File: src/rtl/reset_seq_pkg.sv
// Shared types and helpers for the per-subsystem reset sequencer.
package reset_seq_pkg;

  // Widest supported sequence; also sets the width of fault_stage and stage_idx.
  localparam int unsigned MAX_STAGES = 8;

  // Sequencer states.
  typedef enum logic [1:0] {
    StHold    = 2'd0,
    StRelease = 2'd1,
    StRun     = 2'd2,
    StFault   = 2'd3
  } seq_state_e;

  // Cause of the most recent sequence start.
  localparam logic [1:0] RC_POR   = 2'b01;
  localparam logic [1:0] RC_SW    = 2'b10;
  localparam logic [1:0] RC_FAULT = 2'b11;

  // Index of the lowest zero bit; returns 0 if every bit is set.
  function automatic logic [2:0] lowest_zero(input logic [MAX_STAGES-1:0] ack);
    logic [2:0] idx;
    idx = '0;
    for (int i = MAX_STAGES - 1; i >= 0; i--) begin
      if (!ack[i]) idx = 3'(i);
    end
    return idx;
  endfunction

endpackage

File: src/rtl/reset_sequencer_if.sv
// Stage-side signals of the reset sequencer: requests and acks in, resets and status out.
interface reset_sequencer_if #(
  parameter int unsigned N_STAGES = 4
);

  logic                sw_rst_req;
  logic [N_STAGES-1:0] stage_ack;
  logic [N_STAGES-1:0] stage_reset;
  logic                ready;
  logic                fault;
  logic [2:0]          fault_stage;
  logic [1:0]          rst_cause;

  // The sequencer itself.
  modport master (
    input  sw_rst_req,
    input  stage_ack,
    output stage_reset,
    output ready,
    output fault,
    output fault_stage,
    output rst_cause
  );

  // Subsystems and the software/host side.
  modport slave (
    output sw_rst_req,
    output stage_ack,
    input  stage_reset,
    input  ready,
    input  fault,
    input  fault_stage,
    input  rst_cause
  );

endinterface

File: src/rtl/reset_sequencer.sv
// Releases per-subsystem resets in order, waiting for each stage's ack, and flags
// ack timeouts during sequencing and ack loss once running.
module reset_sequencer
  import reset_seq_pkg::*;
#(
  parameter int unsigned N_STAGES    = 4,
  parameter int unsigned HOLD_CYCLES = 16,
  parameter int unsigned STAGE_GAP   = 8,
  parameter int unsigned TIMEOUT     = 64,
  parameter int unsigned CNT_W       = 8
) (
  input  logic              clk,
  input  logic              reset,
  reset_sequencer_if.master bus
);

  localparam logic [CNT_W-1:0] HoldLast    = CNT_W'(HOLD_CYCLES - 1);
  localparam logic [CNT_W-1:0] GapLast     = CNT_W'(STAGE_GAP - 1);
  localparam logic [CNT_W-1:0] TimeoutLast = CNT_W'(TIMEOUT - 1);
  localparam logic [2:0]       LastStage   = 3'(N_STAGES - 1);

  seq_state_e          state_q, state_d;
  logic [CNT_W-1:0]    cnt_q, cnt_d;
  logic [2:0]          stage_idx_q, stage_idx_d;
  logic [N_STAGES-1:0] stage_reset_q, stage_reset_d;
  logic                ready_q, ready_d;
  logic                fault_q, fault_d;
  logic [2:0]          fault_stage_q, fault_stage_d;
  logic [1:0]          rst_cause_q, rst_cause_d;

  logic [MAX_STAGES-1:0] ack_pad;
  logic                  ack_cur;
  logic                  gap_done;
  logic                  all_acked;

  // Pad acks to the full width with ones so unused stages never look lost.
  always_comb begin
    ack_pad                 = '1;
    ack_pad[N_STAGES-1:0]   = bus.stage_ack;
  end

  assign ack_cur   = ack_pad[stage_idx_q];
  assign gap_done  = (cnt_q >= GapLast);
  assign all_acked = &bus.stage_ack;

  // Next state, stage index and sticky status fields.
  always_comb begin
    state_d       = state_q;
    stage_idx_d   = stage_idx_q;
    fault_stage_d = fault_stage_q;
    rst_cause_d   = rst_cause_q;

    if (bus.sw_rst_req) begin
      state_d     = StHold;
      stage_idx_d = '0;
      rst_cause_d = (state_q == StFault) ? RC_FAULT : RC_SW;
    end else begin
      case (state_q)
        StHold: begin
          if (cnt_q == HoldLast) begin
            state_d     = StRelease;
            stage_idx_d = '0;
          end
        end
        StRelease: begin
          // Ack is only looked at once the gap has elapsed, so short pulses are dropped.
          if (gap_done && ack_cur) begin
            if (stage_idx_q == LastStage) begin
              state_d = StRun;
            end else begin
              stage_idx_d = stage_idx_q + 3'd1;
            end
          end else if (cnt_q == TimeoutLast) begin
            state_d       = StFault;
            fault_stage_d = stage_idx_q;
          end
        end
        StRun: begin
          if (!all_acked) begin
            state_d       = StFault;
            fault_stage_d = lowest_zero(ack_pad);
          end
        end
        StFault: begin
          // Only sw_rst_req or reset leave this state.
        end
        default: begin
          state_d = StHold;
        end
      endcase
    end
  end

  // Cycle counter: cleared on any state/stage change or restart, saturating otherwise.
  always_comb begin
    cnt_d = cnt_q;
    if (bus.sw_rst_req || (state_d != state_q) || (stage_idx_d != stage_idx_q)) begin
      cnt_d = '0;
    end else if (cnt_q != '1) begin
      cnt_d = cnt_q + CNT_W'(1);
    end
  end

  // Outputs decoded from the next state so they are registered alongside it.
  always_comb begin
    stage_reset_d = '1;
    ready_d       = 1'b0;
    fault_d       = 1'b0;
    case (state_d)
      StRelease: begin
        for (int unsigned j = 0; j < N_STAGES; j++) begin
          stage_reset_d[j] = (3'(j) > stage_idx_d);
        end
      end
      StRun: begin
        stage_reset_d = '0;
        ready_d       = 1'b1;
      end
      StFault: begin
        fault_d = 1'b1;
      end
      default: begin
      end
    endcase
  end

  // State and output registers with synchronous reset.
  always_ff @(posedge clk) begin
    if (reset) begin
      state_q       <= StHold;
      cnt_q         <= '0;
      stage_idx_q   <= '0;
      stage_reset_q <= '1;
      ready_q       <= 1'b0;
      fault_q       <= 1'b0;
      fault_stage_q <= '0;
      rst_cause_q   <= RC_POR;
    end else begin
      state_q       <= state_d;
      cnt_q         <= cnt_d;
      stage_idx_q   <= stage_idx_d;
      stage_reset_q <= stage_reset_d;
      ready_q       <= ready_d;
      fault_q       <= fault_d;
      fault_stage_q <= fault_stage_d;
      rst_cause_q   <= rst_cause_d;
    end
  end

  assign bus.stage_reset = stage_reset_q;
  assign bus.ready       = ready_q;
  assign bus.fault       = fault_q;
  assign bus.fault_stage = fault_stage_q;
  assign bus.rst_cause   = rst_cause_q;

endmodule

File: src/flat_wrapper.sv
// flat-port wrapper written by rule: the top's interface ports become plain ports
module reset_sequencer_flat import reset_seq_pkg::*;
#(
  parameter int unsigned N_STAGES    = 4,
  parameter int unsigned HOLD_CYCLES = 16,
  parameter int unsigned STAGE_GAP   = 8,
  parameter int unsigned TIMEOUT     = 64,
  parameter int unsigned CNT_W       = 8
)
  (clk, reset, bus_sw_rst_req, bus_stage_ack, bus_stage_reset, bus_ready, bus_fault, bus_fault_stage, bus_rst_cause);
  reset_sequencer_if #(.N_STAGES(N_STAGES)) bus_i ();
  input  logic clk;
  input  logic reset;
  input wire logic [$bits(bus_i.sw_rst_req)-1:0] bus_sw_rst_req;
  input wire logic [$bits(bus_i.stage_ack)-1:0] bus_stage_ack;
  output wire logic [$bits(bus_i.stage_reset)-1:0] bus_stage_reset;
  output wire logic [$bits(bus_i.ready)-1:0] bus_ready;
  output wire logic [$bits(bus_i.fault)-1:0] bus_fault;
  output wire logic [$bits(bus_i.fault_stage)-1:0] bus_fault_stage;
  output wire logic [$bits(bus_i.rst_cause)-1:0] bus_rst_cause;
  assign bus_i.sw_rst_req = bus_sw_rst_req;
  assign bus_i.stage_ack = bus_stage_ack;
  assign bus_stage_reset = bus_i.stage_reset;
  assign bus_ready = bus_i.ready;
  assign bus_fault = bus_i.fault;
  assign bus_fault_stage = bus_i.fault_stage;
  assign bus_rst_cause = bus_i.rst_cause;
  reset_sequencer #(.N_STAGES(N_STAGES), .HOLD_CYCLES(HOLD_CYCLES), .STAGE_GAP(STAGE_GAP), .TIMEOUT(TIMEOUT), .CNT_W(CNT_W)) u_core (.clk(clk), .reset(reset), .bus(bus_i));
endmodule
File: config.mk
export PLATFORM = asap7
export DESIGN_NAME = reset_sequencer_flat
export DESIGN_NICKNAME = d
export VERILOG_FILES = /design/src/rtl/reset_seq_pkg.sv /design/src/rtl/reset_sequencer_if.sv /design/src/rtl/reset_sequencer.sv /design/src/flat_wrapper.sv
export SDC_FILE = /design/constraint.sdc
export NUM_CORES = 1
export LEC_CHECK = 0
export BUFFER_PORTS_ARGS = -buffer_cell BUFx2_ASAP7_75t_R
export CORE_MARGIN = 1.2
export CORE_UTILIZATION = 45
export CORNER = BC
export DETAILED_ROUTE_END_ITERATION = 6
export PLACE_DENSITY = 0.68
export SLEW_MARGIN = 10
export SYNTH_ARGS = -nofsm -noshare
export SYNTH_HDL_FRONTEND = slang
export SYNTH_SLANG_ARGS = --single-unit
export TNS_END_PERCENT = 1
File: constraint.sdc
# times in ps, capacitances in fF
create_clock -name clk -period 227 [get_ports clk]
set_input_delay 0 -clock clk [delete_from_list [all_inputs] [get_ports clk]]
set_output_delay 0 -clock clk [all_outputs]
set_load 10 [all_outputs]
== After elaboration in Yosys (flattened, before gate mapping) ==
Cells that the tools add are included.
Operators by class
  $add $sub $neg: 2
  magnitude comparators: 5
  equal/unequal tests: 15
  muxes and demuxes: 26
  bitwise logic cells: 1
  reductions and logical operators: 8
Operators by type and width (number)
  3-bit two-way mux: 7
  2-bit two-way mux: 10
  3-bit case mux with 2 select lines: 2
  8-bit by 1-bit adder with 8-bit output, second input constant: 1
  2-bit equality test, second input constant: 4
  8-bit by 4-bit equality test with 1-bit output, second input constant: 1
  8-bit by 6-bit equality test with 1-bit output, second input constant: 1
  8-bit by 3-bit >= comparator with 1-bit output, second input constant: 1
  8-bit != test, second input constant: 1
  4-bit case mux with 2 select lines: 1
  2-bit by 3-bit greater-than comparator with 1-bit output, first input constant: 2
  2-bit case mux with 3 select lines: 1
  5-bit AND reduction: 1
  2-bit by 1-bit equality test with 1-bit output, second input constant: 2
  3-bit by 4-bit < comparator with 1-bit output, second input constant: 1
  1-bit two-way mux: 4
  2-bit != test, second input constant: 2
  4-bit AND reduction: 1
  3-bit by 1-bit adder with 3-bit output, second input constant: 1
  1-bit binary-select mux with 3-bit select: 1
  3-bit by 2-bit equality test with 1-bit output, second input constant: 1
  1-bit by 3-bit greater-than comparator with 1-bit output, first input constant: 1
  3-bit != test: 1
  2-bit logical NOT: 1
  7 further kinds: 8
Storage, ports and cells
  flip-flop bits (word level): 24

== Logic depth before layout (Yosys ltp) ==
Gate-level depths: netlist of run 1.
  depth in word-level cells: 10
  gate-level depth with buffers: 8
  mapped depth without buffers: 6

== Least setup slack after synthesis of run 1 ==
Ideal clock, no wire load.
  path kind: register to register
  from: register u_core.cnt_q[4]
  to: register u_core.stage_reset_q[1], in the netlist u_core.bus.stage_reset[1]
  library setup time: 15.1 ps
  arrival: 204.0 ps
  setup slack: 7.8 ps
  cell stages (with the launch flop): 7
  period minus slack after synthesis: 219.2 ps
  cells stage by stage: DFFHQNx1 AND4x1 AND2x2 AOI211x1 NAND3x1 AND3x1 AO211x2
On the way
  longest elaborated chain between the ends: 7
RTL lines
  start: declaration: RTL line reset_sequencer.sv:23  | logic [CNT_W-1:0] cnt_q, cnt_d;
  start signal: assignment: RTL line reset_sequencer.sv:140  | cnt_q <= cnt_d;
  8-bit by 3-bit >= comparator with 1-bit output / 8-bit by 6-bit equality test with 1-bit output (equally long branches): RTL line reset_sequencer.sv:43, reset_sequencer.sv:73
  1-bit logical AND / 2-bit two-way mux (equally long branches): RTL line reset_sequencer.sv:67, reset_sequencer.sv:73
  3-bit two-way mux / 2-bit two-way mux (equally long branches): RTL line reset_sequencer.sv:67  | if (gap_done && ack_cur) begin
  3-bit case mux with 2 select lines / 2-bit case mux with 3 select lines (equally long branches): RTL line reset_sequencer.sv:58  | case (state_q)
  3-bit two-way mux / 2-bit two-way mux (equally long branches): RTL line reset_sequencer.sv:53  | if (bus.sw_rst_req) begin
  1-bit by 3-bit greater-than comparator with 1-bit output (tied with other cells): RTL line reset_sequencer.sv:112  | stage_reset_d[j] = (3'(j) > stage_idx_d);
  4-bit case mux with 2 select lines *: RTL line reset_sequencer.sv:109  | case (state_d)
  end signal: assignment: RTL line reset_sequencer.sv:142  | stage_reset_q <= stage_reset_d;
  end: declaration: RTL line reset_sequencer.sv:25  | logic [N_STAGES-1:0] stage_reset_q, stage_reset_d;
Mark *: on every way between the ends. The rest lies on a longest branch, timed or not.
A chain may end at the register's enable or synchronous reset.

== Worst setup path after layout of run 1 ==
  from: register u_core.cnt_q[0]
  to: register u_core.stage_reset_q[1], in the netlist u_core.bus.stage_reset[1]
Same word-level chain as after synthesis.

==> flow_metrics.tcl, run 1 <==
set metrics [dict create \
    p_sw_share_pct 25.9 \
    drt-initial-drc-count 28 \
    maxCapViolations 0 \
    postLayoutCellArea_sq_um 25.6 \
    fp.coreArea_sq_um 43.7 \
    antenna_cells 0 \
    grt_usage_pct 6.02 \
    p_sw_uw 66.6 \
    dp_slack_ps -0.385 \
    ff2ff_path_depth 6 \
    drt-total-wl_microns 400 \
    yosys.area.top_type_share_pct 33.2 \
    hold_violations 0 \
    pwr-share-clk_pct 28.1 \
    portBuffers 17 \
    p_leak_nw 17.8 \
    path_max_fanout 6 \
    crit_arrival_ps 252 \
    synth_cells 172 \
    start_util_pct 48.1 \
    drive_gt1_share_pct 45.8 \
    grt.overflow.total 0 \
    die_h_microns 9.24 \
    timing.rr.end "u_core.bus.stage_reset[1]$_SDFF_PP1_" \
    min_from "bus_sw_rst_req" \
    numCtsBuffers 3 \
    async_reset_ff_share_pct 0 \
    tns_ps 0 \
    yosysMostFrequentCell "INVx1" \
    place_area_sq_um 24.9 \
    die_area_sq_um 85.4 \
    p_total_uw 257 \
    grt_start_max_net_pins 15 \
    synth_common_cells "INVx1, DFFHQNx1, AND2x2, NAND2x1, OA21x2" \
    power_density_nw_per_um2 10000 \
    synth_area_leaders "DFFHQNx1, INVx1, AND2x2" \
    worst_slack_ps 7.08 \
    drv_slew 0 \
    power_frac_comb_pct 9.3 \
    pin_count 18 \
    clock_sinks 24 \
    root_buffer "BUFx2" \
    grt_pass1_wl_microns 677 \
    fin_crit_sh_pct 96.9 \
    drt_drc_violations_left 0 \
    max-slew-margin-rel_pct 84.4 \
    hp-class "in2reg" \
    ys_ff_latch 24 \
    place.gp.congestion 0.518 \
    hold_end "u_core.bus.rst_cause[0]$_SDFFE_PP1P_" \
    vias_per_cell 6.32 \
    tightest_slew_ps 50.0 \
    wl_per_cell_microns 1.54 \
    hold_depth 4 \
    critPathLaunchType "flip-flop" \
    dr.pass1.iters 2 \
    cp_data_required_time_ps 259 \
    p_seq_share_pct 62.5 \
    dominantRegCellSynth "DFFHQNx1" \
    die_w_microns 9.24 \
    clkTransAtPathRegs_ps 31 \
    r2r-start "u_core.cnt_q[0]$_SDFFE_PP0P_" \
    holdWs_ps 0.915 \
    synth_top_cell_by_area "DFFHQNx1" \
    postRouteAntennaNets 0 \
    ir_worst_vdd_mv 2.49 \
    status "complete, no violations" \
    yosysUniqueCellTypes 32 \
    reg2reg_slack_ps 7 \
    num_rows 24 \
    vias 1643 \
    clock_latency_ps 37 \
    fmax_mhz 4550 \
    finalCriticalPeriod_ps 220 \
    cts_max_level 1 \
    syn_avg_cell_area_sq_um 0.122 \
    ys_warn_count 1 \
    grt_pass1_vias 1530 \
    cp-end-kind "flip-flop" \
    clockBufferDepth 2 \
    setup_viol 0 \
    nets 220 \
    rsz0062_at_grt "no" \
    p_int_uw 190 \
    syn-cell-area_sq_um 21.1 \
    tritoncts "built" \
    fin_skew_ps 2.98 \
    ys_seq_area_share_pct 33.2 \
    dpl.hpwl_microns 326 \
    areaGrowthSynthToFinish_pct 21.8 \
    worstSetupPathType "reg2reg" \
    synth.net_count 179 \
]
==> placed cells by master (no fill, tap or decap), drive strengths merged, types with 6 or more instances in the layout <==
master,n
BUF,44
OA21,9
AO21,8
NAND2,11
OR3,8
INV,30
AND3,6
DFFHQN,24
NOR2,7
AND4,12
AND2,12
OAI21,6
==> power groups by stage <==
stage	combinational (mW)	clock, mW	sequential [mW]
final	0.0240	0.0723	0.161
after global routing	0.0251	0.0774	0.161
after CTS	0.0235	0.0735	0.161
after detailed placement	0.0219	0	0.167
after global placement	0.0216	0	0.167
after floorplan	0.0149	0	0.167
==> metrics by stage <==
| stage | util, % | std cells |
|---|---|---|
| after floorplan | - | 172 |
| after global placement | 56.9 | 250 |
| after detailed placement | 56.9 | 250 |
| after CTS | 58.4 | 259 |
| after global routing | 58.6 | 260 |
| final | 58.6 | 260 |
==> how the worst max path moves through the flow <==
stage / startpoint / endpoint / slack [ps]
final: u_core.cnt_q[0]$_SDFFE_PP0P_ / u_core.bus.stage_reset[1]$_SDFF_PP1_ / 7
after CTS: u_core.cnt_q[0]$_SDFFE_PP0P_ / u_core.cnt_q[2]$_SDFFE_PP0P_ / 3
after floorplan: u_core.cnt_q[4]$_SDFFE_PP0P_ / u_core.bus.stage_reset[1]$_SDFF_PP1_ / 8
after global placement: u_core.cnt_q[0]$_SDFFE_PP0P_ / u_core.cnt_q[1]$_SDFFE_PP0P_ / 4
after detailed placement: u_core.cnt_q[0]$_SDFFE_PP0P_ / u_core.cnt_q[7]$_SDFFE_PP0P_ / -0.4
after global routing: u_core.cnt_q[0]$_SDFFE_PP0P_ / u_core.bus.stage_reset[1]$_SDFF_PP1_ / 0.9
==> cell families (layout without fill, tap and decap cells) <==
kind of cell	Yosys count	count (layout)	synth area share, %
xor+xnor	2	2	1.52
compound gates	41	41	24.7
simple gates	71	71	32.7
buf+inv	34	74	7.83
flops	24	24	33.2
==> sequential cells by signal, summed over array words and instances, names as in the netlist <==
| register | flops |
|---|---|
| u_core.bus.fault | 1 |
| u_core.stage_idx_q | 3 |
| u_core.state_q | 2 |
| u_core.cnt_q | 8 |
| u_core.bus.rst_cause | 2 |
| u_core.bus.ready | 1 |
| u_core.bus.fault_stage | 3 |
| u_core.bus.stage_reset | 4 |
==> timing repair <==
item                                    4_1_cts  5_1_grt
hold endpoints to repair                      4        0
endpoints found under the setup margin        0        8
setup buffers                                 0        1
hold buffers                                  5        0
resized for setup                             0        1
==> layer usage <==
metal  up-vias  GRT usage [%]  wire length (microns)
M1         679              -                      -
M2         862           13.9                    156
M3          85           11.7                    192
M4          17           1.36                     37
M5           0           2.19                     14
M6           0              0                      0
M7           -              0                      0
==> critical path, cell delays in order, from the launching register on <==
cell and delay, ps:
DFFHQNx1 51, OR4x2 42, OR4x1 37, AO21x1 23, OAI21x1 10, AND4x1 28
AO211x2 22
==> layout make-up <==
| type | count | area (sq um) |
|---|---|---|
| fill | 261 | 18.1 |
| clock inverter | 1 | 0.0729 |
| timing repair buffer | 41 | 3.27 |
| sequential | 24 | 7.00 |
| clock buffer | 3 | 0.219 |
| inverter | 29 | 1.27 |
| multi-input combinational | 114 | 12.4 |
| tap | 48 | 1.40 |
Note: power is estimated with default switching activity, not from simulation.
==> run 2: changes to the inputs <==
--- a/config.mk
+++ b/config.mk
@@ -10,7 +10,7 @@
 export CORE_UTILIZATION = 45
 export CORNER = BC
 export DETAILED_ROUTE_END_ITERATION = 6
-export PLACE_DENSITY = 0.68
+export PLACE_DENSITY = 0.66
 export SLEW_MARGIN = 10
 export SYNTH_ARGS = -nofsm -noshare
 export SYNTH_HDL_FRONTEND = slang
==> constraint.sdc (replaced) <==
# times in ps, capacitances in fF
create_clock -name clk -period 204 [get_ports clk]
set_input_delay 0 -clock clk [delete_from_list [all_inputs] [get_ports clk]]
set_output_delay 0 -clock clk [all_outputs]
set_load 10 [all_outputs]
==> run 2 against run 1 <==
Net effect: the flow now finishes with violations (negative setup slack); largest power group unchanged; clock-buffer cell count stayed put; critical endpoint is now u_core.bus.stage_reset[3]$_SDFF_PP1_; via count grew 1.8%; clock power down 2%; non-clock buffer count rose by 11; final cell count grew 3.8%; register-to-register slack got worse by 11 ps.
==> flow_metrics.tcl, run 2 (synthesis gave the netlist of run 1 again) <==
set metrics [dict create \
    status "finished with violations" \
    violations "negative setup slack" \
    numCtsBuffers 3 \
    setup_viol 10 \
    place.gp.congestion 0.584 \
    die_h_microns 9.24 \
    maxCapViolations 0 \
    worst_slack_ps -3.92 \
    cp-end-kind "flip-flop" \
    areaGrowthSynthToFinish_pct 27.8 \
    dpl.hpwl_microns 340 \
    grt_usage_pct 6.31 \
    drt-total-wl_microns 431 \
    gr-usage-m3_pct 13.7 \
    vias_per_cell 6.20 \
    root_buffer "BUFx2" \
    ir_worst_vdd_mv 2.51 \
    dr.pass1.iters 3 \
    grt_pass1_wl_microns 721 \
    crit_arrival_ps 237 \
    drive_gt1_share_pct 49.5 \
    max-slew-margin-rel_pct 88.2 \
    grt_use_m2_pct 13.7 \
    grt_use_m4_pct 1.31 \
    power_density_nw_per_um2 10400 \
    hp-class "in2reg" \
    tightest_slew_ps 37.8 \
    critPathLaunchType "flip-flop" \
    cp_slowest_cell "DFFHQNx1" \
    grt.overflow.total 0 \
    pin_count 18 \
    grt_pass1_vias 1658 \
    die_area_sq_um 85.4 \
    worstSetupPathType "reg2reg" \
    tritoncts "built" \
    largest_register "u_core.cnt_q" \
    rsz0062_at_grt "yes" \
    path_cells "OR4x2, OR3x2, OR3x1, OAI21x1, OA31x2, AO211x2" \
    fmax_mhz 4810 \
    largest_register_ffs 8 \
    die_w_microns 9.24 \
    p_leak_nw 19.9 \
    start_util_pct 48.1 \
    top_usage_layer "M2" \
    fin_crit_sh_pct 102 \
    drt-initial-drc-count 18 \
    nets 231 \
    cp_data_required_time_ps 233 \
    final_cell_mix "INVx1, BUFx3, BUFx2" \
    path_delay_family "simple AND/OR/NAND/NOR gates" \
    vias 1673 \
    holdWs_ps 2.76 \
    num_rows 24 \
    max_stage_delay_ps 42 \
    clock_sinks 24 \
    fin_skew_ps 3.17 \
    drt_drc_violations_left 0 \
    fp.coreArea_sq_um 43.7 \
    clkTransAtPathRegs_ps 28 \
    mostFrequentLayoutCell "INVx1" \
    m4_length_microns 26 \
    hold_violations 0 \
    postRouteAntennaNets 0 \
    drv_slew 0 \
    clockBufferDepth 2 \
    path_max_fanout 6 \
    p_total_uw 279 \
    antenna_cells 0 \
    finalCriticalPeriod_ps 208 \
    portBuffers 17 \
    m2Wirelength_microns 170 \
    grt_start_max_net_pins 13 \
    wl_m3_microns 226 \
    clock_latency_ps 36 \
    wl_per_cell_microns 1.60 \
    cts_max_level 1 \
    crit_buf_inv 0 \
]
## run 2: cell count changes in the layout (fill, tap and decap cells not counted), sizes merged
| cell | delta |
|---|---|
| BUF | +11 |
| INV | -1 |
## run 2: worst paths after layout
check | startpoint | end | slack, ps | depth (start not counted)
setup / recovery | u_core.cnt_q[0]$_SDFFE_PP0P_ | u_core.bus.stage_reset[3]$_SDFF_PP1_ | -4 | 6
hold / removal | bus_sw_rst_req | u_core.bus.rst_cause[0]$_SDFFE_PP1P_ | 3 | 4
setup reg to reg | u_core.cnt_q[0]$_SDFFE_PP0P_ | u_core.bus.stage_reset[3]$_SDFF_PP1_ | -4 | 6
hold reg to reg | u_core.bus.rst_cause[1]$_SDFFE_PP0P_ | u_core.bus.rst_cause[1]$_SDFFE_PP0P_ | 47 | 2
## run 2: area by class of cell
class / instances / area (sq um)
clock buffers: 3 / 0.219
fillers: 254 / 16.8
inverters: 29 / 1.27
multi-input cells: 114 / 12.6
flip-flops and latches: 24 / 7.01
well taps: 48 / 1.40
repair buffers: 52 / 4.40
## run 2: power breakdown
part / leakage, nW / switching, mW / internal [mW]
registers: 3.81 / 0.000858 / 0.178
clock network: 0.130 / 0.0505 / 0.0203
logic: 16.0 / 0.0166 / 0.0129
total: 19.9 / 0.0680 / 0.211
## run 2: routing by layer
| layer | part of all wire [%] | up-vias |
|---|---|---|
| M1 | - | 700 |
| M2 | 39 | 890 |
| M3 | 52 | 70 |
| M4 | 6.0 | 13 |
| M5 | 1.6 | 0 |
| M6 | 0 | 0 |
| M7 | 0 | - |
## run 2: repair_timing
item,CTS,global route
setup buffers,1,0
pin swaps,9,2
endpoints found under the hold margin,4,0
hold buffers,5,0
gates resized for setup,2,4
setup endpoints to repair,14,14
## run 2: worst min-delay path: stages
cell     delay (ps)
BUFx2            10
BUFx2            16
OA211x2          20
INVx1             5
## run 2: stage by stage
stage	worst slack [ps]	util (%)	TNS [ps]	cell area, sq um	instances
after floorplan	-15.2	-	-182	21.1	172
after global placement	-5.98	59.4	-58.5	26.0	261
after detailed placement	-7.79	59.4	-82.7	26.0	261
after CTS	-3.38	61.0	-7.28	26.7	270
after global routing	-9.24	61.5	-89.7	26.9	270
final	-3.92	61.5	-24.7	26.9	270
==> run 3: changes to the inputs <==
--- a/config.mk
+++ b/config.mk
@@ -11,6 +11,7 @@
 export CORNER = BC
 export DETAILED_ROUTE_END_ITERATION = 6
 export PLACE_DENSITY = 0.66
+export REMOVE_ABC_BUFFERS = 1
 export SLEW_MARGIN = 10
 export SYNTH_ARGS = -nofsm -noshare
 export SYNTH_HDL_FRONTEND = slang
==> run 3 against run 2 <==
Net effect: the run still ends with negative setup slack unresolved; sequential power about the same; sequential share of layout area down 0.054 points; hold slack lost 2.2 ps; die area did not move; maximum frequency down 2.0%; worst setup slack worse by 4.2 ps; largest cell class unchanged; highest routed layer unchanged.
==> flow_metrics.tcl, run 3 (synthesis gave the netlist of run 1 again) <==
set metrics [dict create \
    fmax_mhz 4720 \
    portBuffers 17 \
    largest_register_ffs 8 \
    place_area_sq_um 26.0 \
    dp_slack_ps -8.48 \
    drv_slew 0 \
    setup_viol 14 \
    mostFrequentLayoutCell "INVx1" \
    start_util_pct 48.1 \
    final_cells 269 \
    hold_depth 4 \
    clockBufferDepth 2 \
    cts_setup_buffers 0 \
    finalCriticalPeriod_ps 212 \
    clkTransAtPathRegs_ps 29 \
    power_frac_comb_pct 10.2 \
    dpl.hpwl_microns 336 \
    num_rows 24 \
    wl_per_cell_microns 1.55 \
    m4_length_microns 27 \
    holdWs_ps 0.573 \
    cts_max_level 1 \
    numCtsBuffers 3 \
    grt_start_max_net_pins 13 \
    p_sw_uw 70.6 \
    postLayoutCellArea_sq_um 26.9 \
    vias_per_cell 6.18 \
    p_leak_nw 19.7 \
    fin_crit_sh_pct 104 \
    root_buffer "BUFx2" \
    dp.cells 261 \
    die_area_sq_um 85.4 \
    vias 1663 \
    drive_gt1_share_pct 48.9 \
    grt_usage_pct 6.21 \
    die_h_microns 9.24 \
    crit_buf_inv 0 \
    maxCapViolations 0 \
    grt_pass1_wl_microns 704 \
    dr.pass1.iters 2 \
    crit_cells 6 \
    die_w_microns 9.24 \
    nets 230 \
    path_delay_family "simple AND/OR/NAND/NOR gates" \
    final_cell_mix "INVx1, BUFx2, BUFx3, DFFHQNx1, AND2x2" \
    pin_count 18 \
    tritoncts "built" \
    postRouteAntennaNets 0 \
    pwr-share-clk_pct 26.2 \
    rsz0062_at_grt "yes" \
    path_max_fanout 6 \
    worst_slack_ps -8.08 \
    antenna_cells 0 \
    p_total_uw 281 \
    max_stage_delay_ps 47 \
    p_sw_share_pct 25.1 \
    p_seq_share_pct 63.6 \
    max-slew-margin-rel_pct 85.6 \
    place.gp.congestion 0.558 \
    cp-end-kind "flip-flop" \
    m2Wirelength_microns 163 \
    wl_m3_microns 218 \
    clock_latency_ps 36 \
    status "finished with violations" \
    areaGrowthSynthToFinish_pct 27.8 \
    p_int_uw 210 \
    grt.overflow.total 0 \
    worstSetupPathType "reg2reg" \
    grt_pass1_vias 1640 \
    drt-total-wl_microns 417 \
    fin_skew_ps 3.08 \
    fill_cells 239 \
    cp_data_required_time_ps 233 \
    crit_arrival_ps 241 \
    ff2ff_path_depth 6 \
    power_density_nw_per_um2 10400 \
    fp.coreArea_sq_um 43.7 \
    critPathLaunchType "flip-flop" \
    largest_register "u_core.cnt_q" \
    hold_violations 0 \
    path_cells "OR4x2, OR3x2, OR3x1, OAI21x1, OA31x2, AO211x2" \
    routed.top_layer "M5" \
    drt_drc_violations_left 0 \
    cp_slowest_cell "DFFHQNx1" \
    clock_sinks 24 \
    drt-initial-drc-count 22 \
    hp-class "in2reg" \
    violations "negative setup slack" \
    ir_worst_vdd_mv 2.49 \
    tightest_slew_ps 46.2 \
]
run 3: cell type report:
class | count | area, sq um | area share (%)
Timing Repair Buffer | 51 | 4.40 | 16.4
Multi-Input combinational cell | 114 | 12.6 | 46.9
Tap cell | 48 | 1.40 | 5.20
Clock buffer | 3 | 0.219 | 0.813
Inverter | 29 | 1.27 | 4.72
Sequential cell | 24 | 7.00 | 26.0
run 3: routing by layer:
layer	track usage (%)	vias to the layer above
M7	0	-
M6	0	0
M5	1.36	0
M4	1.41	14
M3	13.3	69
M2	13.6	883
M1	-	697
run 3: path summary, 6_finish.rpt:
kind / slack [ps] / end / from
max: -8 / u_core.bus.stage_reset[1]$_SDFF_PP1_ / u_core.cnt_q[0]$_SDFFE_PP0P_
min: 0.6 / u_core.bus.rst_cause[0]$_SDFFE_PP1P_ / bus_sw_rst_req
max reg2reg: -8 / u_core.bus.stage_reset[1]$_SDFF_PP1_ / u_core.cnt_q[0]$_SDFFE_PP0P_
min reg2reg: 48 / u_core.bus.rst_cause[1]$_SDFFE_PP0P_ / u_core.bus.rst_cause[1]$_SDFFE_PP0P_
run 3: timing repair:
item,CTS,global route
endpoints found under the hold margin,4,0
hold buffers,5,0
setup endpoints to repair,14,17
resized for setup,1,4
pin swaps,1,5
run 3: metrics by stage:
step                TNS, ps  utilization [%]
global route           -181             61.5
finish                -61.8             61.5
global placement      -81.4             59.5
floorplan              -248                -
CTS                   -66.2             61.1
detailed placement     -100             59.5
run 3: power groups by stage:
stage          registers (mW)  clock network (mW)  logic [mW]
2_1_floorplan           0.186                   0      0.0161
3_3_place_gp            0.186                   0      0.0259
3_5_place_dp            0.186                   0      0.0262
4_1_cts                 0.179              0.0743      0.0284
5_1_grt                 0.179              0.0787      0.0299
6_report                0.179              0.0736      0.0286
run 3: worst min-delay path, delay by kind of cell:
family / cells / cell delay, ps
AOI/OAI and AO/OA: 1 / 20
buffers and inverters: 3 / 30
